--- src/rtl/systolic_sched.sv ---
// Tile sequencer for the weight-stationary systolic array: weight load, bank switch,
// skewed activation streaming, per-column output valids and tile completion.
module systolic_sched #(
    parameter int SYS_ROWS = 4,
    parameter int SYS_COLS = 4,
    parameter int AW       = 10,
    parameter int NW       = 16,
    parameter int OUT_LAT  = SYS_ROWS + 1
) (
    input  logic                clk,
    input  logic                rst,
    input  logic                cmd_valid,
    output logic                cmd_ready,
    input  logic [NW-1:0]       cmd_nvec,
    input  logic [AW-1:0]       cmd_waddr,
    input  logic [AW-1:0]       cmd_aaddr,
    output logic                w_rd_en,
    output logic [AW-1:0]       w_rd_addr,
    output logic                a_rd_en,
    output logic [AW-1:0]       a_rd_addr,
    output logic [SYS_COLS-1:0] wfetch,
    output logic                switch,
    output logic [SYS_ROWS-1:0] if_en,
    output logic [SYS_COLS-1:0] of_valid,
    output logic                busy,
    output logic                done
);

    localparam int L = OUT_LAT + SYS_COLS - 1;

    typedef enum logic [2:0] {IDLE, WLOAD, WWAIT, SWITCH, STREAM, DRAIN, DONE} state_t;

    state_t        state;
    logic [NW-1:0] cnt;
    logic [NW-1:0] nvec;
    logic [AW-1:0] waddr;
    logic [AW-1:0] aaddr;
    logic [L:1]    dly;
    logic          wf;
    logic          accept;
    logic          drained;

    assign accept = (state == IDLE) && cmd_valid && cmd_ready;

    // Judged two stages early so that done lands on the first cycle the lines read all-zero.
    assign drained = !a_rd_en && (dly[L-2:1] == '0);

    always_ff @(posedge clk or negedge rst) begin
        if (!rst) begin
            state     <= IDLE;
            cnt       <= '0;
            nvec      <= '0;
            waddr     <= '0;
            aaddr     <= '0;
            cmd_ready <= 1'b1;
            busy      <= 1'b0;
            w_rd_en   <= 1'b0;
            w_rd_addr <= '0;
            a_rd_en   <= 1'b0;
            a_rd_addr <= '0;
            switch    <= 1'b0;
            done      <= 1'b0;
        end else begin
            w_rd_en   <= 1'b0;
            a_rd_en   <= 1'b0;
            switch    <= 1'b0;
            done      <= 1'b0;
            cmd_ready <= (state == IDLE) && !accept;
            busy      <= !((state == IDLE) && !accept);
            case (state)
                IDLE: begin
                    if (accept) begin
                        nvec  <= cmd_nvec;
                        waddr <= cmd_waddr;
                        aaddr <= cmd_aaddr;
                        cnt   <= '0;
                        state <= WLOAD;
                    end
                end
                WLOAD: begin
                    w_rd_en   <= 1'b1;
                    w_rd_addr <= waddr + AW'(cnt);
                    if (cnt == NW'(SYS_ROWS - 1)) begin
                        state <= WWAIT;
                    end else begin
                        cnt <= cnt + NW'(1);
                    end
                end
                WWAIT: state <= SWITCH;
                SWITCH: begin
                    switch <= 1'b1;
                    cnt    <= '0;
                    state  <= (nvec != '0) ? STREAM : DRAIN;
                end
                STREAM: begin
                    a_rd_en   <= 1'b1;
                    a_rd_addr <= aaddr + AW'(cnt);
                    if (cnt == nvec - NW'(1)) begin
                        state <= DRAIN;
                    end else begin
                        cnt <= cnt + NW'(1);
                    end
                end
                DRAIN: if (drained) state <= DONE;
                DONE: begin
                    done  <= 1'b1;
                    state <= IDLE;
                end
                default: state <= IDLE;
            endcase
        end
    end

    always_ff @(posedge clk or negedge rst) begin
        if (!rst) begin
            dly <= '0;
            wf  <= 1'b0;
        end else begin
            dly <= {dly[L-1:1], a_rd_en};
            wf  <= w_rd_en;
        end
    end

    always_comb begin
        wfetch   = {SYS_COLS{wf}};
        if_en    = '0;
        of_valid = '0;
        for (int unsigned r = 0; r < SYS_ROWS; r++) if_en[r] = dly[r + 1];
        for (int unsigned c = 0; c < SYS_COLS; c++) of_valid[c] = dly[OUT_LAT + c];
    end

endmodule

--- config.mk ---
export PLATFORM = asap7
export DESIGN_NAME = systolic_sched
export DESIGN_NICKNAME = d
export VERILOG_FILES = /design/src/rtl/systolic_sched.sv
export SDC_FILE = /design/constraint.sdc
export NUM_CORES = 1
export LEC_CHECK = 0
export BUFFER_PORTS_ARGS = -buffer_cell BUFx2_ASAP7_75t_R
export CAP_MARGIN = 20
export CORE_UTILIZATION = 61
export CORNER = BC
export CTS_BUF_LIST = BUFx8_ASAP7_75t_R
export DETAILED_ROUTE_END_ITERATION = 7
export MAX_ROUTING_LAYER = M5
export PLACE_DENSITY_LB_ADDON = 0.25
export SYNTH_ARGS = -nofsm -noshare
export SYNTH_HDL_FRONTEND = slang
export SYNTH_SLANG_ARGS = --single-unit
--- constraint.sdc ---
# times in ps, capacitances in fF
create_clock -name clk -period 370 [get_ports clk]
set_input_delay 55.5 -clock clk [delete_from_list [all_inputs] [get_ports clk]]
set_output_delay 55.5 -clock clk [all_outputs]
set_load 1 [all_outputs]
==> Word-level counts from Yosys, hierarchy flattened <==
Cells that the tools add are included.
{ "op_classes": {"muxes": 14, "n_eq_ne": 14, "addsub": 4, "reduce_logical": 14} }
{ "ops": {"columns": ["cell", "n"], "rows": [
  ["$pmux 16 s4", 1],
  ["$mux 16", 3],
  ["$add 10x10->10", 2],
  ["$pmux 3 s6", 1],
  ["$add 16x1->16 const B", 1],
  ["$eq 16x16->1", 1],
  ["$eq 16x2->1 const B", 1],
  ["$reduce_bool 16->1", 1],
  ["$sub 16x1->16 const B", 1],
  ["$mux 3", 4],
  ["$ne 2x2->1 const B", 6],
  ["$eq 3x3->1 const B", 3],
  ["$reduce_and 4->1", 2],
  ["$eq 3x2->1 const B", 2],
  ["$logic_not 6->1", 1],
  ["$mux 1", 5],
  ["$logic_and 1x1->1", 4],
  ["$reduce_bool 4->1", 1],
  ["$eq 3x1->1 const B", 1],
  ["$logic_not 1->1", 3],
  ["$logic_not 3->1", 1],
  ["$reduce_and 2->1", 1]
]} }
{ "word_totals": {"regBits": 90, "input_bits": 39} }

==> Longest topological paths before layout <==
Gate-level depths: netlist (run 1).
{ "depth": {"word_depth": 6, "mapped_depth": 13} }

==> Worst setup path after synthesis (run 1) <==
No wires, ideal clock.
{ "synth_path": {"kind": "register to register", "startpoint": "reg cnt[1]", "endpoint": "reg w_rd_addr[8]", "path_buffers": 1, "path_stages_with_launch": 13, "setup_slack_ps": 65.9, "t_arrival_ps": 289.4, "setup_ps": 14.7, "synth_period_minus_slack_ps": 304.1, "cell_sequence": "DFFASRHQNx1 BUFx2 OA31x2 OR2x2 MAJx2 INVx1 FAx1 MAJx2 MAJx2 MAJx2 MAJx2 XNOR2x2 OA21x2"} }
{ "synth_between": {"elab_chain_len": 1} }
{ "synth_lines": {"columns": ["item", "line", "rtl"], "rows": [
  ["start: declaration", "34", "logic [NW-1:0] cnt;"],
  ["start signal: assignment", "86", "cnt <= cnt + NW'(1);"],
  ["start signal: assignment", "101", "cnt <= cnt + NW'(1);"],
  ["$add 10x10->10", "82", "w_rd_addr <= waddr + AW'(cnt);"],
  ["end signal: assignment", "82", null],
  ["end: declaration", "18", "output logic [AW-1:0] w_rd_addr,"]
]} }
No other way between the ends.
A chain may end at the register's enable or synchronous reset.

==> Worst setup path after layout (run 1) <==
{ "layout_path": {"startpoint": "reg nvec[3]", "endpoint": "reg cnt[14]"} }
{ "layout_between": {"elab_chain_len": 4} }
{ "layout_lines": {"columns": ["item", "line", "rtl"], "rows": [
  ["start: declaration", "35", "logic [NW-1:0] nvec;"],
  ["start signal: assignment", "73", "nvec <= cmd_nvec;"],
  ["$sub 16x1->16", "98", "if (cnt == nvec - NW'(1)) begin"],
  ["$eq 16x16->1", "98", null],
  ["$ne 2x2->1 (no line)", null, null],
  ["$reduce_and 4->1 (no line)", null, null]
]} }
No other way between the ends.

==> summary.txt, run 1 <==
Routing
  – Via count: 5,543
  – Average via count per standard cell: a little under 7
  – Initial DRC count: 147
  – Drt drc: 0
  – Routed WL: 1500 um
  – Detailed-route wire length per cell: 1.854 um
  – Post-DRT Antenna Nets: 0
  – First drt pass iteration count: 4

Flow run
  – Max-Cap Viols: 0

Timing
  – Worst-margin pin slew: around 140 ps
  – Unrepaired setup endpoints after global routing: no
  – Final Cycle Share: 89.20%
  – Final setup TNS: 0 ps
  – Min cycle time layout: 330.0 ps
  – Count of pins over their slew limit: 0
  – Final Hold Fails: 0
  – Slew HR: 55.09%
  – Fmax: 3030 MHz
  – Setup Skew: 3.108 ps
  – Endpoints failing setup: 0

Pwr
  – Max VDD drop: 0.006402 V
  – Comb power frac: roughly 50%
  – Switching portion of total power: between 30% and 40%
  – Leak: roughly 48 nW
  – Sequential share of power: between 30% and 40%
  – Pwr/cell area: 21,310 nW/um2
  – Int Power: 1.242 mW
  – Switch Pwr: 0.7804 mW
  – Total Power: ~2.0 mW
  – Clock Power Share: 13.1%

Clock network
  – Num CTS Buffers: 9
  – CTS hold repair buffers: 0
  – Clock sinks: 90
  – H-tree depth: 3
  – Worst skew pair latency: about 43 ps
  – CTS tree: built
  – Post-CTS Resized: 0
  – Clock Path Buffers: 2
  – Root buf cell: BUFx8
  – Postcts setup bufs: 0
  – Clock slew at reported path FFs: 15 ps

Global routing
  – GR Layer Usage M4: 2.384%
  – Largest net degree at the start of global routing: 42
  – Vias in the first global route: slightly above 5,000
  – Grt ovf: 0
  – M2 Use GR: 26.02%
  – M3 track utilization from global routing: 18.95%
  – Total GRT Usage: a little over an eighth
  – Busiest grt layer: M2
  – First-pass GRT wire length: 2416 um

Setup path
  – R2r setup slk: about 40 ps
  – Critical path capture point type: flop
  – CP required: ~400 ps
  – Worst R2R End: cnt[14]
  – Worst-path fanout max: 16
  – CP Data Arrival Time: 368 ps
  – R2R depth: 7
  – Crit path kind: reg2reg
  – Crit start category: flop
  – R2R Path Start: nvec[3]

Logic synthesis
  – Post-synth top area cell: DFFASRHQNx1
  – Most used DFF post-synth: DFFASRHQNx1
  – Post-synthesis cell area: between 80 and 90 um2
  – Largest cells by area after synthesis: DFFASRHQNx1 41%, AO21x1 6.5%, XNOR2x2 5.1%
  – Synthesized netlist cell count: 574
  – Distinct cell type count after synthesis: 43
  – Async SR Flop Fraction: 100.0%
  – Mean Syn Cell Area: approximately 0.14 um2
  – Yosys warnings: 1
  – Sequential share of the synthesized area: 41.35%
  – Top cell type's share of synthesized area: 41.35%
  – Yosys reg bits: 90

Floorplan
  – Core footprint: 131.0 um2
  – Die Y: between 10 and 15 um
  – Std-Cell Rows: 42
  – DIE WIDTH: between 10 and 15 um
  – Die ar.: between 150 and 200 um2
  – Initial Util: 62.96%
  – Top Ports: 77

Final layout
  – N_diodes: 0
  – Seq. cell area: 34.12 um2
  – Layout Nets: 763
  – Filler cells: 703
  – Share of cells above drive strength 1: 34.34%
  – Area of the multi-input gates: around 42 um2
  – Layout area overhead: 15.04%

Min path
  – Hold_sp: cmd_nvec[9]
  – Hold Path Class: in2reg
  – Hold Path Stages: 2
  – Hold endpoint: nvec[9]

Run status
  – Status: finished, final reports clean

Placement
  – GP Congestion: about 0.65
  – Detailed placement HPWL: about 1100 um
  – Port buffer count: 76
-- metal layers --
| layer | part of all wire, % | wire, um | vias up |
|---|---|---|---|
| M7 | 0 | 0 | - |
| M6 | 0 | 0 | 0 |
| M5 | 2.9 | 44 | 0 |
| M4 | 12 | 177 | 44 |
| M3 | 46 | 684 | 418 |
| M2 | 40 | 593 | 2963 |
| M1 | - | - | 2118 |
-- power by group through the flow --
stage          Clock (mW)  Sequential [mW]  Combinational, mW
2_1_floorplan           0            0.669              0.960
3_3_place_gp            0            0.743              0.997
3_5_place_dp            0            0.748               1.01
4_1_cts             0.267            0.741               1.02
5_1_grt             0.278            0.753               1.06
6_report            0.265            0.742               1.02
-- synthesized netlist by cell type, types with 3 or more instances --
library cell  instances
MAJx2                12
OAI21x1               3
OA31x2                6
OR4x1                 5
AO221x1              10
INVx1                70
AOI211x1              5
NOR2x1               40
DFFASRHQNx1          90
AOI221x1              3
OR3x1                16
FAx1                  4
OA21x2               26
AO22x1                7
OR2x2                15
AND5x1                3
XNOR2x2              26
AO211x2               3
BUFx2                39
AND4x1               12
NAND2x1              30
AO22x2                9
AND3x1               16
AO21x1               61
XOR2x2               16
AND2x2               20
OA211x2               4
-- cell usage in the layout (no fill, tap or decap), drive strengths merged --
master	n
INV	76
AO21	61
AOI221	3
OR2	15
OAI21	3
AO211	3
AOI21	2
AO32	1
NAND3	1
NOR3	2
OA22	2
AOI211	5
AND3	16
CKINVDC	2
OA21	26
MAJ	12
OR3	16
OA211	4
DFFASRHQN	90
BUF	98
OA31	6
AO31	1
AO22	16
AOI22	2
AND5	5
XOR2	16
NAND2	30
NOR2	40
FA	4
AND2	20
AND4	13
TIEHI	90
OR5	2
AO221	10
XNOR2	27
OR4	5
-- flip-flops by register name, indices dropped and copies added, names as in the netlist --
| name | cells |
|---|---|
| state | 3 |
| aaddr | 10 |
| a_rd_en | 1 |
| wf | 1 |
| dly | 8 |
| done | 1 |
| a_rd_addr | 10 |
| switch | 1 |
| w_rd_addr | 10 |
| cmd_ready | 1 |
| w_rd_en | 1 |
| nvec | 16 |
| waddr | 10 |
| busy | 1 |
| cnt | 16 |
-- worst max-delay path, stage by stage (launching register included) --
cell         delay [ps]
DFFASRHQNx1          54
AND5x2               43
AND5x2               37
XNOR2x1              17
AO221x1              21
AND4x2               45
AOI221x1             64
AO22x2               41
-- stage by stage --
| step | utilization [%] | instance area, um2 | std cells | hold WS [ps] | setup slack [ps] |
|---|---|---|---|---|---|
| 2_1_floorplan | - | 86.40 | 663 | 29.71 | 65.89 |
| 4_1_cts | 72.43 | 94.92 | 809 | 23.89 | 43.30 |
| 3_5_place_dp | 70.44 | 92.31 | 793 | 33.60 | 46.37 |
| 3_3_place_gp | 70.44 | 92.31 | 793 | 32.82 | 50.39 |
| 5_1_grt | 72.43 | 94.92 | 809 | 23.12 | 30.27 |
| 6_report | 72.43 | 94.92 | 809 | 24.61 | 39.97 |
-- worst max-delay path by stage --
| stage | startpoint | endpoint | slack, ps |
|---|---|---|---|
| 5_1_grt | nvec[1] | cnt[14] | 30 |
| 2_1_floorplan | cnt[1] | w_rd_addr[8] | 66 |
| 3_5_place_dp | nvec[1] | cnt[14] | 46 |
| 6_report | nvec[3] | cnt[14] | 40 |
| 4_1_cts | nvec[3] | cnt[14] | 43 |
| 3_3_place_gp | nvec[1] | cnt[14] | 50 |
-- cell type report --
type                    instances  area share [%]
tie cells                      90           4.147
flip-flops and latches         90           35.94
well taps                      84           2.581
clock buffers                   9           1.659
repair buffers                 89           7.097
inverters                      71           3.287
clock inverters                 7           1.091
multi-input cells             369           44.19
-- logic make-up (layout without fill, tap and decap cells) --
logic type                 after synthesis  after routing  synth area share [%]
AOI/OAI and AO/OA                      145            145                 20.80
xor gates and xnor gates                43             43                 8.376
adders and majority gates               16             16                 2.898
buffers and inverters                  114            176                 7.758
DFF                                     90             90                 41.35
other                                    1             90               0.05301
and+or+nand+nor                        165            165                 18.77
Power figures use the tool's default switching activity.
==> inputs of run 2 (changes only) <==
--- a/config.mk
+++ b/config.mk
@@ -7,7 +7,7 @@
 export LEC_CHECK = 0
 export BUFFER_PORTS_ARGS = -buffer_cell BUFx2_ASAP7_75t_R
 export CAP_MARGIN = 20
-export CORE_UTILIZATION = 61
+export CORE_UTILIZATION = 55
 export CORNER = BC
 export CTS_BUF_LIST = BUFx8_ASAP7_75t_R
 export DETAILED_ROUTE_END_ITERATION = 7
==> run 2 against run 1 <==
Against the previous run:
- combinational power barely moved
- utilization fell by 8.5 points
- worst setup slack got worse by 0.15 ps
- flip-flop and latch count did not move
==> summary.txt, run 2 (same netlist as run 1, synthesis figures left out) <==
Placement
  – Detailed placement HPWL: 1179 um (+3.2%)
  – Dpl ws: 44.63 ps (-1.742 ps)
  – Area after DPL: 92.57 um2 (+0.28%)
  – Port buffer count: 76 (unchanged)
  – Inst Count DP: 800 (+0.88%)
  – GP Congestion: 0.6391 (-1.1%)

Floorplan
  – Die Y: 14.25 um (+4.5%)
  – Core footprint: 148.3 um2 (+13%)
  – Std-Cell Rows: 45 (+7.1%)
  – Die ar.: 203.0 um2 (+9.3%)
  – Initial Util: 55.64% (-7.3 points)
  – DIE WIDTH: 14.25 um (+4.5%)
  – Top Ports: 77 (unchanged)

Run status
  – Status: finished, final reports clean

Routing
  – Post-DRT Antenna Nets: 0 (unchanged)
  – Drt drc: 0 (unchanged)
  – Routed WL: 1515 um (+1.0%)
  – WL M2: 611 um (+3.0%)
  – Average via count per standard cell: 6.890 (+0.56%)
  – Via count: 5,622 (+1.4%)
  – First drt pass iteration count: 4 (unchanged)
  – Routed wl M4: 159 um (-10%)
  – Initial DRC count: 160 (+8.8%)
  – Detailed-route wire length per cell: 1.857 um (+0.13%)
  – WL M3: 703 um (+2.8%)

Timing
  – Final hold slack: 23.38 ps (-1.230 ps)
  – Final Hold Fails: 0 (unchanged)
  – Unrepaired setup endpoints after global routing: no
  – Setup Skew: 3.011 ps (-0.09649 ps)
  – Final setup TNS: 0 ps (unchanged)
  – Endpoints failing setup: 0 (unchanged)
  – Count of pins over their slew limit: 0 (unchanged)
  – Slew HR: 48.96% (-6.1 points)
  – Min cycle time layout: 330.2 ps (+0.1503 ps)
  – Worst-margin pin slew: 163.3 ps (+19.64 ps)
  – Worst setup margin: 39.82 ps (-0.1503 ps)
  – Final Cycle Share: 89.24% (about the same)
  – Fmax: 3029 MHz (about the same)

Setup path
  – Crit-path cells: AND5x2 -> AND5x2 -> XNOR2x1 -> AO221x1 -> AND4x2 -> AOI221x1 -> AO22x2
  – Worst R2R End: cnt[14]
  – CP required: 407 ps (about the same)
  – Crit start category: flop
  – R2r setup slk: 40 ps (about the same)
  – CP Data Arrival Time: 368 ps (about the same)
  – R2R depth: 7 (unchanged)
  – Worst-path fanout max: 16 (unchanged)
  – CP max-delay cell: AOI221x1
  – R2R Path Start: nvec[1]
  – Crit path kind: reg2reg
  – Crit-path most repeated cell: AND5x2
  – Critical path capture point type: flop
  – CP peak stage delay: 65 ps (about the same)

Pwr
  – Total Power: 2.034 mW (+0.56%)
  – Leak: 48.14 nW (+0.14%)
  – Pwr/cell area: 21,450 nW/um2 (+0.67%)
  – Max VDD drop: 0.004377 V (-32%)

Final layout
  – Post-Layout Inst Area: 94.81 um2 (-0.11%)
  – Final core utilization: 63.94% (-8.5 points)
  – N_diodes: 0 (unchanged)
  – Non-filler instance count after layout: 816 (+0.87%)
  – Layout Nets: 764 (+0.13%)
  – Layout area overhead: 14.91%
  – Commonest non-fill, non-tap cells in the layout: 90 x DFFASRHQNx1, 90 x TIEHIx1, 76 x BUFx2
  – Share of cells above drive strength 1: 34.44% (+0.090 points)
  – Largest regs: cnt (16), nvec (16)

Flow run
  – Max-Cap Viols: 0 (unchanged)

Clock network
  – Root buf cell: BUFx8
  – Clock slew at reported path FFs: 14 ps (about the same)
  – Post-CTS Resized: 0 (unchanged)
  – Worst skew pair latency: 42 ps (about the same)
  – CTS hold repair buffers: 0 (unchanged)
  – Num CTS Buffers: 9 (unchanged)
  – Clock sinks: 90 (unchanged)
  – Postcts setup bufs: 0 (unchanged)
  – Clock Path Buffers: 2 (unchanged)
  – CTS tree: built
  – H-tree depth: 3 (unchanged)

Global routing
  – Total GRT Usage: 12.49% (-0.90 points)
  – Largest net degree at the start of global routing: 41 (-2.4%)
  – First-pass GRT wire length: 2456 um (+1.7%)
  – Vias in the first global route: 5,174 (+2.7%)
  – Grt ovf: 0 (unchanged)

Min path
  – Hold Path Class: in2async
-- run 2: changes by cell type in the layout (fill, tap and decap cells not counted), sizes merged --
cell     previous run  this run
INV                76        77
BUF                98       100
CKINVDC             2         0
-- run 2: how the worst max path moves through the flow --
stage | start | end | slack (ps) | depth (start not counted)
final | nvec[1] | cnt[14] | 40 | 7
after global routing | nvec[1] | cnt[14] | 30 | 7
after CTS | nvec[1] | cnt[14] | 43 | 7
after detailed placement | nvec[1] | cnt[14] | 45 | 7
after global placement | nvec[1] | cnt[14] | 47 | 7
after floorplan | cnt[1] | w_rd_addr[8] | 66 | 12
-- run 2: critical path, delay by kind of cell, from the launching register on --
family	cells	cell delay, ps
compound gates	3	126
flops	1	56
xor+xnor	1	17
simple gates	3	123
-- run 2: power by group --
part | internal (mW) | total, mW | switching [mW]
combinational | 0.579 | 1.03 | 0.450
sequential | 0.547 | 0.738 | 0.191
clock | 0.132 | 0.267 | 0.135
-- run 2: area by class of cell --
class	instances	area [um2]
clock buffer	10	1.750
clock inverter	6	0.4957
fill	807	53.46
inverter	71	3.120
multi-input combinational	369	41.95
sequential	90	34.12
tap	90	2.624
tie	90	3.937
timing repair buffer	90	6.823
-- run 2: per-layer routing --
metal / track usage (%) / up-vias / share of wire (%)
M1: - / 2121 / -
M2: 23.92 / 3110 / 40
M3: 17.91 / 356 / 46
M4: 2.416 / 35 / 10
M5: 3.081 / 0 / 2.7
M6: - / 0 / 0
M7: - / - / 0
